<file path="src/rtl/apb5_regfile_completer.sv">
// APB5 completer backing NUM_REGS software registers, each with a user side-band word.
// Supports programmable wait states, PPROT access checks, byte strobes and error responses.
module apb5_regfile_completer #(
  parameter int           ADDR_WIDTH      = 32,
  parameter int           DATA_WIDTH      = 32,
  parameter int           NUM_REGS        = 16,
  parameter int           WAIT_STATES     = 0,
  parameter int           USER_REQ_WIDTH  = 32,
  parameter int           USER_DATA_WIDTH = 32,
  parameter int           USER_RESP_WIDTH = 32,
  parameter logic [255:0] PRIV_MASK       = '0,
  parameter logic [255:0] SECURE_MASK     = '0
) (
  input  logic                           pclk,
  input  logic                           preset,
  input  logic [ADDR_WIDTH-1:0]          paddr,
  input  logic [2:0]                     pprot,
  input  logic                           pselx,
  input  logic                           penable,
  input  logic                           pwrite,
  input  logic [DATA_WIDTH-1:0]          pwdata,
  input  logic [DATA_WIDTH/8-1:0]        pstrb,
  input  logic                           pwakeup,
  input  logic [USER_REQ_WIDTH-1:0]      pauser,
  input  logic [USER_DATA_WIDTH-1:0]     pwuser,
  output logic                           pready,
  output logic [DATA_WIDTH-1:0]          prdata,
  output logic                           pslverr,
  output logic [USER_DATA_WIDTH-1:0]     pruser,
  output logic [USER_RESP_WIDTH-1:0]     pbuser,
  output logic [NUM_REGS*DATA_WIDTH-1:0] reg_q,
  output logic                           clk_req
);

  // Handshake: a transfer starts with a setup cycle (pselx=1, penable=0) seen in IDLE and
  // completes on the ACCESS cycle where pready=1; dropping pselx in ACCESS aborts it.
  localparam int BYTES = DATA_WIDTH / 8;
  localparam int OFFS  = $clog2(BYTES);
  localparam int UMAX  = (USER_REQ_WIDTH > USER_RESP_WIDTH) ? USER_REQ_WIDTH : USER_RESP_WIDTH;

  typedef enum logic {IDLE, ACCESS} state_t;

  state_t                     state_q, state_d;
  logic [3:0]                 cnt_q, cnt_d;
  logic [DATA_WIDTH-1:0]      regs  [NUM_REGS];
  logic [USER_DATA_WIDTH-1:0] uregs [NUM_REGS];

  logic [ADDR_WIDTH-1:0]      idx;
  logic                       in_range;
  logic                       prot_err;
  logic                       err;
  logic                       commit;
  logic [DATA_WIDTH-1:0]      rd_data;
  logic [USER_DATA_WIDTH-1:0] rd_user;
  logic [UMAX-1:0]            auser_ext;
  logic                       unused_bits;

  // Address decode, protection check and read mux in one pass over the register bank.
  always_comb begin
    idx      = paddr >> OFFS;
    in_range = 1'b0;
    prot_err = 1'b0;
    rd_data  = '0;
    rd_user  = '0;
    for (int i = 0; i < NUM_REGS; i++) begin
      if (idx == ADDR_WIDTH'(i)) begin
        in_range = 1'b1;
        prot_err = (PRIV_MASK[i] && !pprot[0]) || (SECURE_MASK[i] && pprot[1]);
        rd_data  = regs[i];
        rd_user  = uregs[i];
      end
    end
    err = !in_range || prot_err || (!pwrite && (pstrb != '0));
  end

  always_comb begin
    state_d = state_q;
    cnt_d   = cnt_q;
    pready  = (state_q == ACCESS) && penable && (cnt_q == 4'(WAIT_STATES));
    unique case (state_q)
      IDLE: begin
        if (pselx && !penable) begin
          state_d = ACCESS;
          cnt_d   = '0;
        end
      end
      ACCESS: begin
        if (!pselx || pready) begin
          state_d = IDLE;
        end else if (cnt_q < 4'(WAIT_STATES)) begin
          cnt_d = cnt_q + 4'd1;
        end
      end
      default: state_d = IDLE;
    endcase
  end

  // pselx is also required so that an abort coinciding with the final cycle never writes.
  assign commit = pready && pselx && pwrite && !err && (pstrb != '0);

  assign auser_ext   = UMAX'(pauser);
  assign unused_bits = ^{pprot[2], auser_ext};

  always_comb begin
    prdata  = '0;
    pslverr = 1'b0;
    pruser  = '0;
    pbuser  = '0;
    if (pready) begin
      pslverr = err;
      pbuser  = auser_ext[USER_RESP_WIDTH-1:0];
      if (!pwrite && !err) begin
        prdata = rd_data;
        pruser = rd_user;
      end
    end
  end

  always_ff @(posedge pclk) begin
    if (preset) begin
      state_q <= IDLE;
      cnt_q   <= '0;
      for (int i = 0; i < NUM_REGS; i++) begin
        regs[i]  <= '0;
        uregs[i] <= '0;
      end
    end else begin
      state_q <= state_d;
      cnt_q   <= cnt_d;
      if (commit) begin
        for (int i = 0; i < NUM_REGS; i++) begin
          if (idx == ADDR_WIDTH'(i)) begin
            for (int b = 0; b < BYTES; b++) begin
              if (pstrb[b]) regs[i][b*8 +: 8] <= pwdata[b*8 +: 8];
            end
            uregs[i] <= pwuser;
          end
        end
      end
    end
  end

  for (genvar g = 0; g < NUM_REGS; g++) begin : g_flat
    assign reg_q[g*DATA_WIDTH +: DATA_WIDTH] = regs[g];
  end

  assign clk_req = pwakeup | pselx | (state_q == ACCESS);

endmodule

</file>
<file path="config.mk">
export PLATFORM = ihp-sg13g2
export DESIGN_NAME = apb5_regfile_completer
export DESIGN_NICKNAME = d
export VERILOG_FILES = /design/src/rtl/apb5_regfile_completer.sv
export SDC_FILE = /design/constraint.sdc
export NUM_CORES = 2
export LEC_CHECK = 0
export ABC_AREA = 1
export BUFFER_PORTS_ARGS = -buffer_cell sg13g2_buf_2
export CORE_ASPECT_RATIO = 1.5
export CORE_MARGIN = 20
export CORE_UTILIZATION = 52
export CTS_BUF_LIST = sg13g2_buf_16
export CTS_CLUSTER_SIZE = 8
export DETAILED_ROUTE_END_ITERATION = 8
export PLACE_DENSITY = 0.78
export SLEW_MARGIN = 10
export SYNTH_ARGS = -nofsm -noshare
export SYNTH_HDL_FRONTEND = slang
export SYNTH_SLANG_ARGS = --single-unit
export TNS_END_PERCENT = 30
</file>
<file path="constraint.sdc">
create_clock -name pclk -period 1.6 [get_ports pclk]
set_input_delay 0.08 -clock pclk [delete_from_list [all_inputs] [get_ports pclk]]
set_output_delay 0.08 -clock pclk [all_outputs]
set_load 0.005 [all_outputs]
</file>
<file path="ihp-sg13g2_excerpts/config.mk">
# From ihp-sg13g2/config.mk (excerpt)
# The design's config.mk overrides what is set with ?=.
export DONT_USE_CELLS += \
sg13g2_lgcp_1 \
sg13g2_sighold \
sg13g2_slgcp_1 \
sg13g2_dfrbp_2
export IO_PLACER_V ?= Metal2
export IO_PLACER_H ?= Metal3
export CORE_MARGIN ?= 17.5
export PLACE_DENSITY ?= 0.65
export MIN_ROUTING_LAYER    ?= Metal2
export MAX_ROUTING_LAYER    ?= Metal5
</file>
<file path="ihp-sg13g2_excerpts/tech.lef">
# From ihp-sg13g2/lef/sg13g2_tech.lef (excerpt)
LAYER Metal2
  TYPE ROUTING ;
  DIRECTION VERTICAL ;
  PITCH 0.48 ;
  WIDTH 0.20 ;
END Metal2
LAYER Metal3
  TYPE ROUTING ;
  DIRECTION HORIZONTAL ;
  PITCH 0.42 ;
  WIDTH 0.20 ;
END Metal3
LAYER Metal4
  TYPE ROUTING ;
  DIRECTION VERTICAL ;
  PITCH 0.48 ;
  WIDTH 0.20 ;
END Metal4
LAYER Metal5
  TYPE ROUTING ;
  DIRECTION HORIZONTAL ;
  PITCH 0.42 ;
  WIDTH 0.20 ;
END Metal5
# From ihp-sg13g2/lef/sg13g2_stdcell.lef (excerpt)
SITE CoreSite
  CLASS CORE ;
  SIZE 0.48 BY 3.78 ;
END CoreSite
</file>
<file path="ihp-sg13g2_excerpts/setRC.tcl">
# From ihp-sg13g2/setRC.tcl (excerpt)
# kohm/um and pF/um, for estimates until the routed wires are extracted.
set_layer_rc -layer Metal2 -resistance 2.53519E-03 -capacitance 1.69121E-04
set_layer_rc -layer Metal3 -resistance 1.54329E-03 -capacitance 1.82832E-04
set_layer_rc -layer Metal4 -resistance 6.31424E-04 -capacitance 1.66454E-04
set_layer_rc -layer Metal5 -resistance 6.84051E-04 -capacitance 8.57431E-05
set_wire_rc -signal -resistance 2.07259E-03 -capacitance 1.73072E-04
set_wire_rc -clock -resistance 2.48603E-03 -capacitance 1.44812E-04
</file>
<file path="ihp-sg13g2_excerpts/cells.lib">
/* An excerpt, not the whole library; the values are those that the flow read. It holds, for a
   selection of cell families, the type with the most total area after synthesis. Some cells of the
   worst setup path after synthesis are included. Some of that path's arcs have their delay table,
   with only the index points near the path's slews and loads. Other cells, attributes and tables
   are omitted. */
/* ihp-sg13g2/lib/sg13g2_stdcell_typ_1p20V_25C.lib */
library (sg13g2_stdcell_typ_1p20V_25C) {
  delay_model : table_lookup;
  capacitive_load_unit (1,pf);
  leakage_power_unit : "1pW";
  time_unit : "1ns";
  voltage_unit : "1V";
  input_threshold_pct_fall : 50;
  input_threshold_pct_rise : 50;
  nom_temperature : 25;
  nom_voltage : 1.2;
  output_threshold_pct_fall : 50;
  output_threshold_pct_rise : 50;
  slew_lower_threshold_pct_fall : 20;
  slew_lower_threshold_pct_rise : 20;
  slew_upper_threshold_pct_fall : 80;
  slew_upper_threshold_pct_rise : 80;
  operating_conditions (sg13g2_stdcell_typ_1p20V_25C) {
    process : 1;
    temperature : 25;
    voltage : 1.2;
  }
  lu_table_template (TIMING_DELAY_7x7ds1) {
    variable_1 : input_net_transition;
    variable_2 : total_output_net_capacitance;
  }
  cell (sg13g2_a22oi_1) {
    area : 10.8486;
    cell_leakage_power : 138.865;
    pin (Y) {
      direction : "output";
      function : "!((A1*A2)+(B1*B2))";
      max_capacitance : 0.3;
    }
    pin (A1) {
      direction : "input";
      capacitance : 0.00310361;
      rise_capacitance : 0.00308057;
      fall_capacitance : 0.00312665;
    }
    pin (A2) {
      direction : "input";
      capacitance : 0.00309569;
      rise_capacitance : 0.00314706;
      fall_capacitance : 0.00304433;
    }
    pin (B1) {
      direction : "input";
      capacitance : 0.00303787;
      rise_capacitance : 0.00317505;
      fall_capacitance : 0.0029007;
    }
    pin (B2) {
      direction : "input";
      capacitance : 0.00301539;
      rise_capacitance : 0.00307879;
      fall_capacitance : 0.002952;
    }
  }
  cell (sg13g2_buf_4) {
    area : 14.5152;
    pin (X) {
      direction : "output";
      function : "A";
      max_capacitance : 1.2;
      timing () {
        related_pin : "A";
        timing_sense : positive_unate;
        timing_type : combinational;
        cell_fall (TIMING_DELAY_7x7ds1) {
          index_1 ("0.0186, 0.0966");
          index_2 ("0.001, 0.0936, 0.156");
          values ( \
            "0.0624446, 0.126646, 0.162059", \
            "0.0998451, 0.165055, 0.200625" \
          );
        }
      }
    }
    pin (A) {
      direction : "input";
      capacitance : 0.00370215;
      rise_capacitance : 0.0038592;
      fall_capacitance : 0.00354511;
    }
  }
  cell (sg13g2_dfrbpq_1) {
    area : 48.9888;
    cell_leakage_power : 510.516;
    pin (Q) {
      direction : "output";
      function : "IQ";
      max_capacitance : 0.3;
    }
    pin (CLK) {
      direction : "input";
      capacitance : 0.00276968;
      rise_capacitance : 0.00296935;
      fall_capacitance : 0.00253673;
    }
    pin (D) {
      direction : "input";
      capacitance : 0.00141962;
      rise_capacitance : 0.00140953;
      fall_capacitance : 0.00142972;
    }
    pin (RESET_B) {
      direction : "input";
      capacitance : 0.00508666;
      rise_capacitance : 0.00509659;
      fall_capacitance : 0.00507838;
    }
    ff (IQ,IQN) {
      clear : "RESET_B'";
      clocked_on : "CLK";
      next_state : "D";
    }
  }
  cell (sg13g2_nand2_1) {
    area : 7.2576;
    cell_leakage_power : 81.2456;
    pin (Y) {
      direction : "output";
      function : "!(A*B)";
      max_capacitance : 0.3;
    }
    pin (A) {
      direction : "input";
      capacitance : 0.00288593;
      rise_capacitance : 0.00292764;
      fall_capacitance : 0.00284422;
    }
    pin (B) {
      direction : "input";
      capacitance : 0.00297812;
      rise_capacitance : 0.00309603;
      fall_capacitance : 0.0028602;
    }
  }
  cell (sg13g2_nand2_2) {
    area : 10.8864;
    pin (Y) {
      direction : "output";
      function : "!(A*B)";
      max_capacitance : 0.6;
      timing () {
        related_pin : "B";
        timing_sense : negative_unate;
        timing_type : combinational;
        cell_fall (TIMING_DELAY_7x7ds1) {
          index_1 ("0.0186, 0.0966");
          index_2 ("0.001, 0.0468");
          values ( \
            "0.0335398, 0.133185", \
            "0.0573555, 0.170153" \
          );
        }
      }
    }
    pin (A) {
      direction : "input";
      capacitance : 0.00559162;
      rise_capacitance : 0.00568422;
      fall_capacitance : 0.00549903;
    }
    pin (B) {
      direction : "input";
      capacitance : 0.00571313;
      rise_capacitance : 0.00595231;
      fall_capacitance : 0.00547395;
    }
  }
  cell (sg13g2_nand3_1) {
    area : 9.072;
    pin (Y) {
      direction : "output";
      function : "!(A*B*C)";
      max_capacitance : 0.3;
      timing () {
        related_pin : "A";
        timing_sense : negative_unate;
        timing_type : combinational;
        cell_fall (TIMING_DELAY_7x7ds1) {
          index_1 ("0.0186, 0.0966");
          index_2 ("0.001, 0.0234");
          values ( \
            "0.0439296, 0.180243", \
            "0.0694206, 0.217081" \
          );
        }
      }
    }
    pin (A) {
      direction : "input";
      capacitance : 0.00287977;
      rise_capacitance : 0.00291574;
      fall_capacitance : 0.0028438;
    }
    pin (B) {
      direction : "input";
      capacitance : 0.00300949;
      rise_capacitance : 0.00311491;
      fall_capacitance : 0.00290407;
    }
    pin (C) {
      direction : "input";
      capacitance : 0.00297917;
      rise_capacitance : 0.00310025;
      fall_capacitance : 0.00285809;
    }
  }
  cell (sg13g2_nor2_2) {
    area : 10.8864;
    pin (Y) {
      direction : "output";
      function : "!(A+B)";
      max_capacitance : 0.3;
      timing () {
        related_pin : "B";
        timing_sense : negative_unate;
        timing_type : combinational;
        cell_rise (TIMING_DELAY_7x7ds1) {
          index_1 ("0.0186, 0.0966");
          index_2 ("0.001, 0.0234");
          values ( \
            "0.0310609, 0.0993172", \
            "0.0515849, 0.133242" \
          );
        }
      }
    }
    pin (A) {
      direction : "input";
      capacitance : 0.00580332;
      rise_capacitance : 0.0057576;
      fall_capacitance : 0.00584904;
    }
    pin (B) {
      direction : "input";
      capacitance : 0.00560432;
      rise_capacitance : 0.00575112;
      fall_capacitance : 0.00545751;
    }
  }
  cell (sg13g2_nor2b_2) {
    area : 12.7008;
    pin (Y) {
      direction : "output";
      function : "!(A+!B_N)";
      max_capacitance : 0.6;
      timing () {
        related_pin : "A";
        timing_sense : negative_unate;
        timing_type : combinational;
        cell_rise (TIMING_DELAY_7x7ds1) {
          index_1 ("0.0186, 0.0966");
          index_2 ("0.001, 0.0468, 0.078");
          values ( \
            "0.0307219, 0.166918, 0.257092", \
            "0.0513053, 0.202243, 0.292557" \
          );
        }
      }
    }
    pin (A) {
      direction : "input";
      capacitance : 0.00567165;
      rise_capacitance : 0.00582798;
      fall_capacitance : 0.00551533;
    }
    pin (B_N) {
      direction : "input";
      capacitance : 0.00268047;
      rise_capacitance : 0.00272502;
      fall_capacitance : 0.00263592;
    }
  }
}
</file>
# Cells and area after synthesis, for the excerpt's cell types
[synth_cells_by_type] cell="dfrbpq_1" count=1025 area_um2=50213.5
[synth_cells_by_type] cell="nand2_1" count=1329 area_um2=9645.4
[synth_cells_by_type] cell="nand3_1" count=834 area_um2=7566.0
[synth_cells_by_type] cell="a22oi_1" count=511 area_um2=5543.6
[synth_cells_by_type] cell="nand2_2" count=170 area_um2=1850.7
[synth_cells_by_type] cell="buf_4" count=103 area_um2=1495.1
[synth_cells_by_type] cell="nor2_2" count=17 area_um2=185.1
[synth_cells_by_type] cell="nor2b_2" count=5 area_um2=63.5
[synth_cells_by_type] cell="other types (18)" count=1422 area_um2=13481.0
[synth_cells_by_type] cell="all cells" count=5416 area_um2=90043.9

# Worst setup path after synthesis, arc by arc
# OpenSTA, ideal clock, no wires.
[synth_launch] path_type="in2reg" port_arrival_ns=0.0800
[synth_path_arcs] cell="nor2_1" arc="A -> Y" edges="fall -> rise" in_slew_ns=0.0000 fanout=1 load_cap_pF=0.0031 cell_delay_ns=0.0484
[synth_path_arcs] cell="nand2_1" arc="B -> Y" edges="rise -> fall" in_slew_ns=0.0420 fanout=1 load_cap_pF=0.0055 cell_delay_ns=0.0620
[synth_path_arcs] cell="nor2b_2" arc="A -> Y" edges="fall -> rise" in_slew_ns=0.0472 fanout=1 load_cap_pF=0.0039 cell_delay_ns=0.0471
[synth_path_arcs] cell="buf_4" arc="A -> X" edges="rise -> rise" in_slew_ns=0.0395 fanout=5 load_cap_pF=0.0184 cell_delay_ns=0.0963
[synth_path_arcs] cell="nand2_2" arc="B -> Y" edges="rise -> fall" in_slew_ns=0.0364 fanout=4 load_cap_pF=0.0193 cell_delay_ns=0.0800
[synth_path_arcs] cell="nor2_2" arc="B -> Y" edges="fall -> rise" in_slew_ns=0.0788 fanout=3 load_cap_pF=0.0171 cell_delay_ns=0.1033
[synth_path_arcs] cell="nand2_2" arc="A -> Y" edges="rise -> fall" in_slew_ns=0.0949 fanout=3 load_cap_pF=0.0141 cell_delay_ns=0.0827
[synth_path_arcs] cell="nand2_2" arc="A -> Y" edges="fall -> rise" in_slew_ns=0.0654 fanout=1 load_cap_pF=0.0030 cell_delay_ns=0.0351
[synth_path_arcs] cell="nor2_1" arc="B -> Y" edges="rise -> fall" in_slew_ns=0.0283 fanout=1 load_cap_pF=0.0055 cell_delay_ns=0.0355
[synth_path_arcs] cell="nand2_2" arc="B -> Y" edges="fall -> rise" in_slew_ns=0.0352 fanout=2 load_cap_pF=0.0060 cell_delay_ns=0.0373
[synth_path_arcs] cell="nor3_1" arc="C -> Y" edges="rise -> fall" in_slew_ns=0.0286 fanout=1 load_cap_pF=0.0054 cell_delay_ns=0.0372
[synth_path_arcs] cell="nor3_2" arc="C -> Y" edges="fall -> rise" in_slew_ns=0.0430 fanout=1 load_cap_pF=0.0087 cell_delay_ns=0.0888
[synth_path_arcs] cell="buf_8" arc="A -> X" edges="rise -> rise" in_slew_ns=0.0939 fanout=8 load_cap_pF=0.0378 cell_delay_ns=0.1070
[synth_path_arcs] cell="buf_16" arc="A -> X" edges="rise -> rise" in_slew_ns=0.0353 fanout=10 load_cap_pF=0.0292 cell_delay_ns=0.0696
[synth_path_arcs] cell="nand3_1" arc="A -> Y" edges="rise -> fall" in_slew_ns=0.0220 fanout=1 load_cap_pF=0.0036 cell_delay_ns=0.0606
[synth_path_arcs] cell="buf_4" arc="A -> X" edges="fall -> fall" in_slew_ns=0.0623 fanout=8 load_cap_pF=0.0238 cell_delay_ns=0.0993
[synth_path_arcs] cell="nand2_2" arc="A -> Y" edges="fall -> rise" in_slew_ns=0.0343 fanout=1 load_cap_pF=0.0087 cell_delay_ns=0.0361
[synth_path_arcs] cell="buf_8" arc="A -> X" edges="rise -> rise" in_slew_ns=0.0451 fanout=6 load_cap_pF=0.0298 cell_delay_ns=0.0801
[synth_path_arcs] cell="nand2_2" arc="A -> Y" edges="rise -> fall" in_slew_ns=0.0294 fanout=1 load_cap_pF=0.0084 cell_delay_ns=0.0474
[synth_path_arcs] cell="buf_8" arc="A -> X" edges="fall -> fall" in_slew_ns=0.0429 fanout=8 load_cap_pF=0.0440 cell_delay_ns=0.0898
[synth_path_arcs] cell="nand2_2" arc="A -> Y" edges="fall -> rise" in_slew_ns=0.0326 fanout=1 load_cap_pF=0.0057 cell_delay_ns=0.0310
[synth_path_arcs] cell="nand2_2" arc="A -> Y" edges="rise -> fall" in_slew_ns=0.0310 fanout=1 load_cap_pF=0.0014 cell_delay_ns=0.0321
[synth_path_end] arrival_time_ns=1.4866 required_time_ns=1.4817 setup_slack_ns=-0.0048

==> results.sh <==
export IMPL_root_buffer="buf_16"
export IMPL_syn_area_um2=90060
export IMPL_grt_max_degree=17
export IMPL_htree_levels=5
export IMPL_ir_drop_uv=40490
export IMPL_hpwl_um=230900
export IMPL_gr_total_overflow=0
export IMPL_rr_endpoint="regs[0][221]"
export IMPL_cp_required_ns=1.52
export IMPL_io_pins=752
export IMPL_synth_seq_cells=1025
export IMPL_vias=51270
export IMPL_cts_num_sinks=1025
export IMPL_maxCapViolCount=0
export IMPL_synth_common_cells="1329 x nand2_1, 1025 x dfrbpq_1, 834 x nand3_1, 512 x o21ai_1, 511 x a22oi_1"
export IMPL_synth_most_common_cell="nand2_1"
export IMPL_crit_reg2reg_launch="state_q"
export IMPL_crit_start="paddr[19]"
export IMPL_grt_usage_pct=17.53
export IMPL_vias_per_cell=6.466
export IMPL_wire_per_inst_um=37.18
export IMPL_synth_top_cells_by_area="dfrbpq_1 56%, nand2_1 11%, nand3_1 8.4%, a22oi_1 6.2%, o21ai_1 5.2%"
export IMPL_first_iter_violations=4949
export IMPL_end_kind="output port"
export IMPL_yosys_most_used_dff="dfrbpq_1"
export IMPL_portBuffers=746
export IMPL_grt_pass1_wl_um=410400
export IMPL_report_final_slew_viol_count=0
export IMPL_rsz0062_at_grt="yes"
export IMPL_synth_top_area_share_pct=55.77
export IMPL_cts_buffer_depth=4
export IMPL_fmax_ghz=0.5468
export IMPL_reg2reg_slack_ns=-0.12
export IMPL_rr_worst_depth=15
export IMPL_start_util_pct=52.40
export IMPL_die_h_um=549.7
export IMPL_violations="max-fanout violations, negative setup slack"
export IMPL_ant_nets=0
export IMPL_areaGrowthSynthToFinish_pct=36.71
export IMPL_drt_pass1_iter_count=5
export IMPL_setup_violations_final=577
export IMPL_hp_class="in -> reg"
export IMPL_status="finished, violations left"
export IMPL_critical_path_class="in -> out"
export IMPL_start_kind="input port"
export IMPL_synth_top_area_cell="dfrbpq_1"
export IMPL_powerDensity_nw_per_um2=519.9
export IMPL_clock_latency_ns=0.44
export IMPL_cp_max_fo=8
export IMPL_drive_gt1_share_pct=24.11
export IMPL_slew_headroom_pct=80.72
export IMPL_setup_ws_ns=-0.2289
export IMPL_holdPathStages=4
export IMPL_routed_wl_um=294800
export IMPL_grt_pass1_vias=47790
export IMPL_numCtsBuffers=178
export IMPL_fillCellCount=7487
export IMPL_final_util_pct=71.63
export IMPL_period_minus_slack_ns=1.829
export IMPL_taps=0
export IMPL_nets=8069
export IMPL_die_w_um=379.8
export IMPL_antenna_found_initial=0
export IMPL_ys_seq_area_share_pct=55.77
export IMPL_whs_endpoint="regs[0][172]"
export IMPL_syn_area_per_cell_um2=16.63
export IMPL_p_leak_nw=4110
export IMPL_hold_viol_final=0
export IMPL_finalClockSkew_ns=0.04177
export IMPL_ys_types=26
export IMPL_syn_inst=5416
export IMPL_tightest_slew_ns=0.4835
export IMPL_period_share_pct=114.3
export IMPL_cts_reportedPaths_clkPinSlew_ns=0.03
export IMPL_gp_congestion=0.6456
export IMPL_yosysWarnings=1
export IMPL_worstPathArrival_ns=1.75
export IMPL_min_from="pstrb[1]"
export IMPL_fp_coreArea_um2=171900
export IMPL_whs_ns=0.1072
export IMPL_die_area_um2=208800
export IMPL_rows=134
export IMPL_drv_fanout=1
export IMPL_route_detailed_drc=0
export IMPL_antennaDiodeCount=0
export IMPL_cts_tree="done"
[cell type report]
cell class	instances	area, um2	share of cell area [%]
inverter	68	393.7	0.3198
clock buffer	180	8165	6.631
tie	1025	7439	6.042
clock inverter	1	5.443	0.004421
sequential	1025	50220	40.78
timing repair buffer	1934	24060	19.54
multi-input combinational	3696	32850	26.68
[per-layer routing]
layer | global-route usage, % | vias up | wire length [um]
Metal5 | 0.1325 | - | 1261
Metal1 | - | 23410 | -
Metal4 | 2.846 | 129 | 34310
Metal3 | 26.31 | 3630 | 122700
Metal2 | 42.54 | 24100 | 136500
[sequential cells by signal, summed over array words and instances (netlist names)]
register	flops
regs	512
uregs	512
state_q	1
[worst max-delay path, stage by stage]
cell     delay [ns]
buf_8          0.06
nor2_2         0.06
nand2_2        0.06
nor2b_2        0.11
buf_1          0.10
nand3_1        0.12
buf_2          0.13
a21oi_2        0.07
nor2_2         0.05
nand2_2        0.04
nor3_2         0.04
nor3_2         0.09
buf_8          0.10
buf_16         0.06
nand2_2        0.09
buf_16         0.13
buf_16         0.09
buf_1          0.09
nor2_2         0.08
buf_2          0.09
[worst max-delay path by stage]
stage                        to  slack, ns  depth (start not counted)
floorplan           regs[1][49]      0.001                         22
CTS                  prdata[11]      -0.18                         19
finish                prdata[1]      -0.23                         20
detailed placement   prdata[23]      -0.46                         14
global placement     prdata[23]      -0.44                         14
global route          prdata[1]      -0.38                         11
[cells in the final DEF, fill, tap and decap left out, types with 3 or more instances in the layout]
cell type,n
tiehi,1025
nor2b_2,5
dfrbpq_1,1024
inv_4,3
inv_1,62
o21ai_1,512
buf_16,229
nand3_1,834
nand2b_1,4
inv_2,4
nor3_1,52
buf_2,907
dlygate4sd3_1,68
buf_8,277
nor2b_1,67
nand2_2,196
buf_1,444
nor3_2,26
buf_4,189
nor2_2,73
a22oi_1,511
nor2_1,41
nand4_1,66
nand2_1,1303
[where the power goes]
group / internal [W] / switching [W]
logic: 0.00121 / 0.00199
clock network: 0.0164 / 0.00827
registers: 0.0357 / 0.000474
[what timing repair did]
item / in CTS / in global routing
hold buffers: 68 / 0
gates cloned: 0 / 0
setup buffers: 17 / 43
endpoints found under the setup margin: 64 / 941
gates resized for setup: 130 / 141
pin swaps: 30 / 36
endpoints found under the hold margin: 331 / 0
[kinds of logic (layout without fill, tap and decap cells)]
family / Yosys count / in the layout / synth area share (%)
simple gates: 2671 / 2671 / 24.67
compound gates: 1025 / 1025 / 11.34
flops: 1025 / 1025 / 55.77
buf+inv: 694 / 2183 / 8.223
other cells: 1 / 1025 / 0.008060
[per-stage QoR]
| step | setup WS (ns) | instances | instance area [um2] | TNS, ns | total power, W |
|---|---|---|---|---|---|
| 2_1_floorplan | 0.001172 | 6440 | 97510 | 0 | 0.03776 |
| 3_3_place_gp | -0.4387 | 7621 | 111600 | -268.46 | 0.03921 |
| 3_5_place_dp | -0.4642 | 7626 | 111600 | -329.55 | 0.03930 |
| 4_1_cts | -0.1762 | 7890 | 121700 | -10.30 | 0.06362 |
| 5_1_grt | -0.3765 | 7929 | 123100 | -98.24 | 0.06503 |
| 6_report | -0.2289 | 7929 | 123100 | -45.32 | 0.06401 |
No activity file was read; power rests on OpenSTA's default activity.
